`src/rtl/taylor_exp_engine.sv`:
```
// Horner-form Taylor evaluator for e^d on an unsigned fixed-point residual; OUT_VALID 2*ORDER cycles after accept.
// Accepts only in IDLE; the result, OVF and OUT_VALID are held in DONE until OUT_READY.
module taylor_exp_engine #(
    parameter int INT_W  = 3,
    parameter int FRAC_W = 23,
    parameter int ORDER  = 3
) (
    input  logic                    CLK,
    input  logic                    RST,
    input  logic [INT_W+FRAC_W-1:0] IN_X,
    input  logic                    IN_VALID,
    output logic                    IN_READY,
    output logic [INT_W+FRAC_W-1:0] OUT,
    output logic                    OUT_VALID,
    input  logic                    OUT_READY,
    output logic                    OVF
);
    localparam int W = INT_W + FRAC_W;

    typedef enum logic [1:0] {S_IDLE, S_MUL, S_ADD, S_DONE} state_t;

    function automatic logic [W-1:0] coef_f(input int k);
        logic [63:0] fact;
        logic [63:0] num;
        fact = 64'd1;
        for (int i = 2; i <= k; i++) begin
            fact = fact * 64'(i);
        end
        num = 64'd1 << FRAC_W;
        return W'(num / fact);
    endfunction

    // Full 16-entry table so the 4-bit index needs no width adaptation.
    logic [W-1:0] coef_tab [16];
    for (genvar g = 0; g < 16; g++) begin : g_coef
        assign coef_tab[g] = coef_f(g);
    end

    state_t               state_q, state_d;
    logic [W-1:0]         d_q, d_d;
    logic [W-1:0]         acc_q, acc_d;
    logic [W-1:0]         mul_q, mul_d;
    logic [3:0]           k_q, k_d;
    logic                 ovf_q, ovf_d;

    logic [2*W-1:0]        prod;
    logic [2*W-FRAC_W-1:0] prod_sh;
    logic                  mul_ovf;
    logic [W-1:0]          mul_res;
    logic [W:0]            sum;
    logic [W-1:0]          add_res;

    assign prod    = (2*W)'(acc_q) * (2*W)'(d_q);
    assign prod_sh = (2*W-FRAC_W)'(prod >> FRAC_W);
    assign mul_ovf = |prod_sh[2*W-FRAC_W-1:W];
    assign mul_res = mul_ovf ? '1 : prod_sh[W-1:0];
    assign sum     = {1'b0, mul_q} + {1'b0, coef_tab[k_q]};
    assign add_res = sum[W] ? '1 : sum[W-1:0];

    always_comb begin
        state_d = state_q;
        d_d     = d_q;
        acc_d   = acc_q;
        mul_d   = mul_q;
        k_d     = k_q;
        ovf_d   = ovf_q;
        case (state_q)
            S_IDLE: begin
                if (IN_VALID) begin
                    d_d     = IN_X;
                    acc_d   = coef_tab[4'(ORDER)];
                    k_d     = 4'(ORDER - 1);
                    ovf_d   = 1'b0;
                    state_d = S_MUL;
                end
            end
            S_MUL: begin
                mul_d   = mul_res;
                ovf_d   = ovf_q | mul_ovf;
                state_d = S_ADD;
            end
            S_ADD: begin
                acc_d = add_res;
                ovf_d = ovf_q | sum[W];
                if (k_q == 4'd0) begin
                    state_d = S_DONE;
                end else begin
                    k_d     = k_q - 4'd1;
                    state_d = S_MUL;
                end
            end
            S_DONE: begin
                if (OUT_READY) begin
                    state_d = S_IDLE;
                end
            end
            default: state_d = S_IDLE;
        endcase
    end

    always_ff @(posedge CLK or posedge RST) begin
        if (RST) begin
            state_q <= S_IDLE;
            d_q     <= '0;
            acc_q   <= '0;
            mul_q   <= '0;
            k_q     <= '0;
            ovf_q   <= 1'b0;
        end else begin
            state_q <= state_d;
            d_q     <= d_d;
            acc_q   <= acc_d;
            mul_q   <= mul_d;
            k_q     <= k_d;
            ovf_q   <= ovf_d;
        end
    end

    assign IN_READY  = (state_q == S_IDLE);
    assign OUT_VALID = (state_q == S_DONE);
    assign OUT       = acc_q;
    assign OVF       = ovf_q;

endmodule

```
`config.mk`:
```
export PLATFORM = ihp-sg13g2
export DESIGN_NAME = taylor_exp_engine
export DESIGN_NICKNAME = d
export VERILOG_FILES = /design/src/rtl/taylor_exp_engine.sv
export SDC_FILE = /design/constraint.sdc
export NUM_CORES = 2
export LEC_CHECK = 0
export ABC_AREA = 1
export ABC_CLOCK_PERIOD_IN_PS = 5600
export BUFFER_PORTS_ARGS = -buffer_cell sg13g2_buf_2
export CELL_PAD_IN_SITES_DETAIL_PLACEMENT = 0
export CELL_PAD_IN_SITES_GLOBAL_PLACEMENT = 1
export CORE_UTILIZATION = 40
export CTS_BUF_LIST = sg13g2_buf_4 sg13g2_buf_8
export CTS_CLUSTER_DIAMETER = 100
export DETAILED_ROUTE_END_ITERATION = 10
export GPL_TIMING_DRIVEN = 0
export PLACE_DENSITY_LB_ADDON = 0.1
export SYNTH_ARGS = -nofsm -noshare
export SYNTH_HDL_FRONTEND = slang
export SYNTH_SLANG_ARGS = --single-unit
```
`constraint.sdc`:
```
create_clock -name CLK -period 5.6 [get_ports CLK]
set_clock_uncertainty 0.05 [all_clocks]
set_input_delay 0.56 -clock CLK [delete_from_list [all_inputs] [get_ports CLK]]
set_output_delay 0.56 -clock CLK [all_outputs]
set_load 0.1 [all_outputs]
```
==> impl_metrics.json <==
{
  "status": "finished, violations left",
  "violations": "fanout limit",
  "cts_hold_buffers": 0,
  "period_share_pct": 93.1,
  "arrival_ns": 5.28,
  "ant_nets": 0,
  "n_tap_cell": 0,
  "clock-sinks": 85,
  "yosys_warnings": 1,
  "grt_pass1_wl_um": 221000,
  "syn_inst": 5455,
  "final_max_slew_viol_count": 0,
  "drive_above_1_share_pct": 10.1,
  "cp-end-kind": "register",
  "io_pins": 59,
  "initial_utilization_pct": 40.2,
  "synth_nets": 5485,
  "synth_xor_area_share_pct": 28.2,
  "antenna_found_initial": 3,
  "filler_cell_count": 9421,
  "crit_path_top_delay_cell": "dfrbpq_2",
  "grt_pass1_vias": 31100,
  "vias_per_cell": 5.72,
  "critPathKind": "register to register",
  "htree_levels": 4,
  "final_nets": 5856,
  "die_w_um": 407,
  "cp_data_required_time_ns": 5.67,
  "diodes": 0,
  "tightestPinTransition_ns": 0.443,
  "cts.path.max_buffers": 2,
  "die_y_um": 407,
  "drc": 0,
  "start_kind": "register",
  "maxCapViolations": 0,
  "post_drt_wl_per_cell_um": 25.9,
  "clock_latency_ns": 0.25,
  "totalWireLength_um": 151000,
  "wl_metal2_um": 85800,
  "cts_buffers": 17,
  "ys_types": 35,
  "routed-wl-metal4_um": 8500,
  "port_buffers": 58,
  "hold_viol_final": 0,
  "timing.hold.ws_ns": 0.263,
  "cpPeakStageDelay_ns": 0.22,
  "place_congestion": 0.463,
  "cts_tree": "done",
  "max-slew-margin-rel_pct": 82.4,
  "finalSetupTns_ns": 0,
  "routed-wl-metal3_um": 56500,
  "synthSimpleGateAreaFrac_pct": 38.9,
  "fin_util_pct": 43.2,
  "die_area_sq_um": 166000,
  "synth.yosys.seq_area_share_pct": 7.51,
  "synth.avg_cell_area_sq_um": 10.2,
  "synth_comb_area_leader": "simple AND/OR/NAND/NOR gates",
  "area_growth_syn_to_layout_pct": 7.28,
  "drt-pass1-iter-count": 7,
  "clockRootBuffer": "buf_8",
  "grt_max_degree": 17,
  "path_max_fanout": 8,
  "dp_hpwl_um": 133000,
  "grt.overflow.total": 0,
  "dr_total_vias": 33400,
  "finalSetupViolations": 0,
  "fmax_mhz": 192,
  "mappedNetlistArea_sq_um": 55400,
  "core-area_sq_um": 138000,
  "period_minus_slack_ns": 5.21,
  "rows": 98,
  "hold_path.class": "register to register",
  "grt.total_usage_pct": 11.6,
  "synth_compound_area_share_pct": 12.1,
  "synth_seq_cells": 85,
  "first_iter_violations": 1879,
  "fanout_violations": 1,
  "clkTransAtPathRegs_ns": 0.04,
  "synthMuxAreaShare_pct": 0.785,
  "critical-path-top-cell-by-count": "nand2_2"
}
-- logic make-up (layout without fill, tap and decap cells) --
family / after synthesis / in the layout
XOR/XNOR: 1078 / 1078
buffers and inverters: 868 / 1248
AO/OA/AOI/OAI: 687 / 687
AND/OR/NAND/NOR: 2713 / 2713
multiplexers: 24 / 24
flip-flops: 85 / 85
-- registers in the layout, summed over array words and instances, names as in the netlist --
signal / flops
OUT: 26
OVF: 1
k_q: 4
mul_q: 26
d_q: 26
state_q: 2
-- layout by cell type, fill, tap and decap left out, types with 157 or more instances in the layout --
cell type | Yosys | layout
nand3_1 | 304 | 304
nand2b_1 | 158 | 157
buf_1 | 50 | 213
xnor2_1 | 590 | 590
xor2_1 | 488 | 488
a21oi_1 | 411 | 397
nor2_1 | 495 | 491
inv_1 | 634 | 645
buf_2 | 67 | 203
nand2_1 | 1357 | 1327
-- final cells by class --
| class | instances | area [sq um] | share of cell area, % |
|---|---|---|---|
| plain buffers | 218 | 3360 | 5.65 |
| clock buffers | 17 | 401 | 0.674 |
| clock inverters | 11 | 59.9 | 0.101 |
| inverters | 649 | 3580 | 6.02 |
| multi-input cells | 4502 | 44600 | 74.9 |
| flip-flops and latches | 85 | 4190 | 7.04 |
| repair buffers | 353 | 3330 | 5.60 |
-- synth_stat cells --
cell type | n | area share (%)
nand2b_2 | 9 | 0.24
buf_16 | 16 | 1.3
nor2b_1 | 118 | 1.9
nor2_1 | 495 | 6.5
nand2b_1 | 158 | 2.6
buf_8 | 45 | 1.9
or2_1 | 9 | 0.15
nand2_1 | 1357 | 18
nor3_2 | 1 | 0.029
buf_2 | 67 | 1.1
nor2_2 | 9 | 0.18
buf_1 | 50 | 0.65
a22oi_1 | 61 | 1.2
and3_1 | 1 | 0.023
inv_8 | 1 | 0.033
a21oi_1 | 411 | 6.7
a21o_1 | 77 | 1.8
and2_1 | 119 | 1.9
nor2b_2 | 3 | 0.069
nor4_1 | 1 | 0.020
nand3b_1 | 12 | 0.27
mux2_1 | 24 | 0.79
nand3_1 | 304 | 5.0
inv_4 | 2 | 0.039
dfrbpq_1 | 85 | 7.5
inv_1 | 634 | 6.2
o21ai_1 | 126 | 2.1
nor3_1 | 9 | 0.15
buf_4 | 41 | 1.1
xnor2_1 | 590 | 15
inv_2 | 12 | 0.16
a21oi_2 | 12 | 0.31
nand4_1 | 5 | 0.098
xor2_1 | 488 | 13
nand2_2 | 103 | 2.0
-- through the flow --
step           std cells  setup slack [ns]  instance area [sq um]
2_1_floorplan       5455              1.27                  55400
3_3_place_gp        5513             0.574                  56000
3_5_place_dp        5694            -0.823                  57300
4_1_cts             5757           0.00277                  58200
5_1_grt             5835           -0.0321                  59500
6_report            5835             0.388                  59500
-- path summary, 6_finish.rpt --
kind,start,to,slack (ns),cells past startpoint
hold / removal,mul_q[11],mul_q[11],0.26,2
max in group asynchronous,RST,mul_q[12],3.62,7
setup reg to reg,d_q[9],mul_q[8],0.39,49
setup / recovery,d_q[9],mul_q[8],0.39,49
hold reg to reg,mul_q[11],mul_q[11],0.26,2
min in group asynchronous,RST,OUT[15],0.90,3
-- metal layers --
| layer | share of wire (%) | vias up | GRT usage, % |
|---|---|---|---|
| Metal1 | - | 17600 | - |
| Metal2 | 57 | 14900 | 31.4 |
| Metal3 | 37 | 849 | 16.1 |
| Metal4 | 5.6 | 12 | 0.360 |
| Metal5 | 0.064 | - | 0 |
-- critical path, delay by kind of cell (launching register included) --
kind / cells / cell delay [ns]
AND/OR/NAND/NOR: 22 / 1.42
buffers and inverters: 14 / 1.45
flip-flops: 1 / 0.22
AO/OA/AOI/OAI: 2 / 0.18
XOR/XNOR: 11 / 1.76
-- repair_timing --
| action | CTS | global route |
|---|---|---|
| gates cloned | 0 | 0 |
| setup buffers | 35 | 79 |
| resized for setup | 60 | 176 |
| pin swaps | 35 | 157 |
| endpoints found under the setup margin | 27 | 27 |
Power is not shown: default switching activity piles up to over one toggle a cycle in this logic, so the estimate is an artifact.
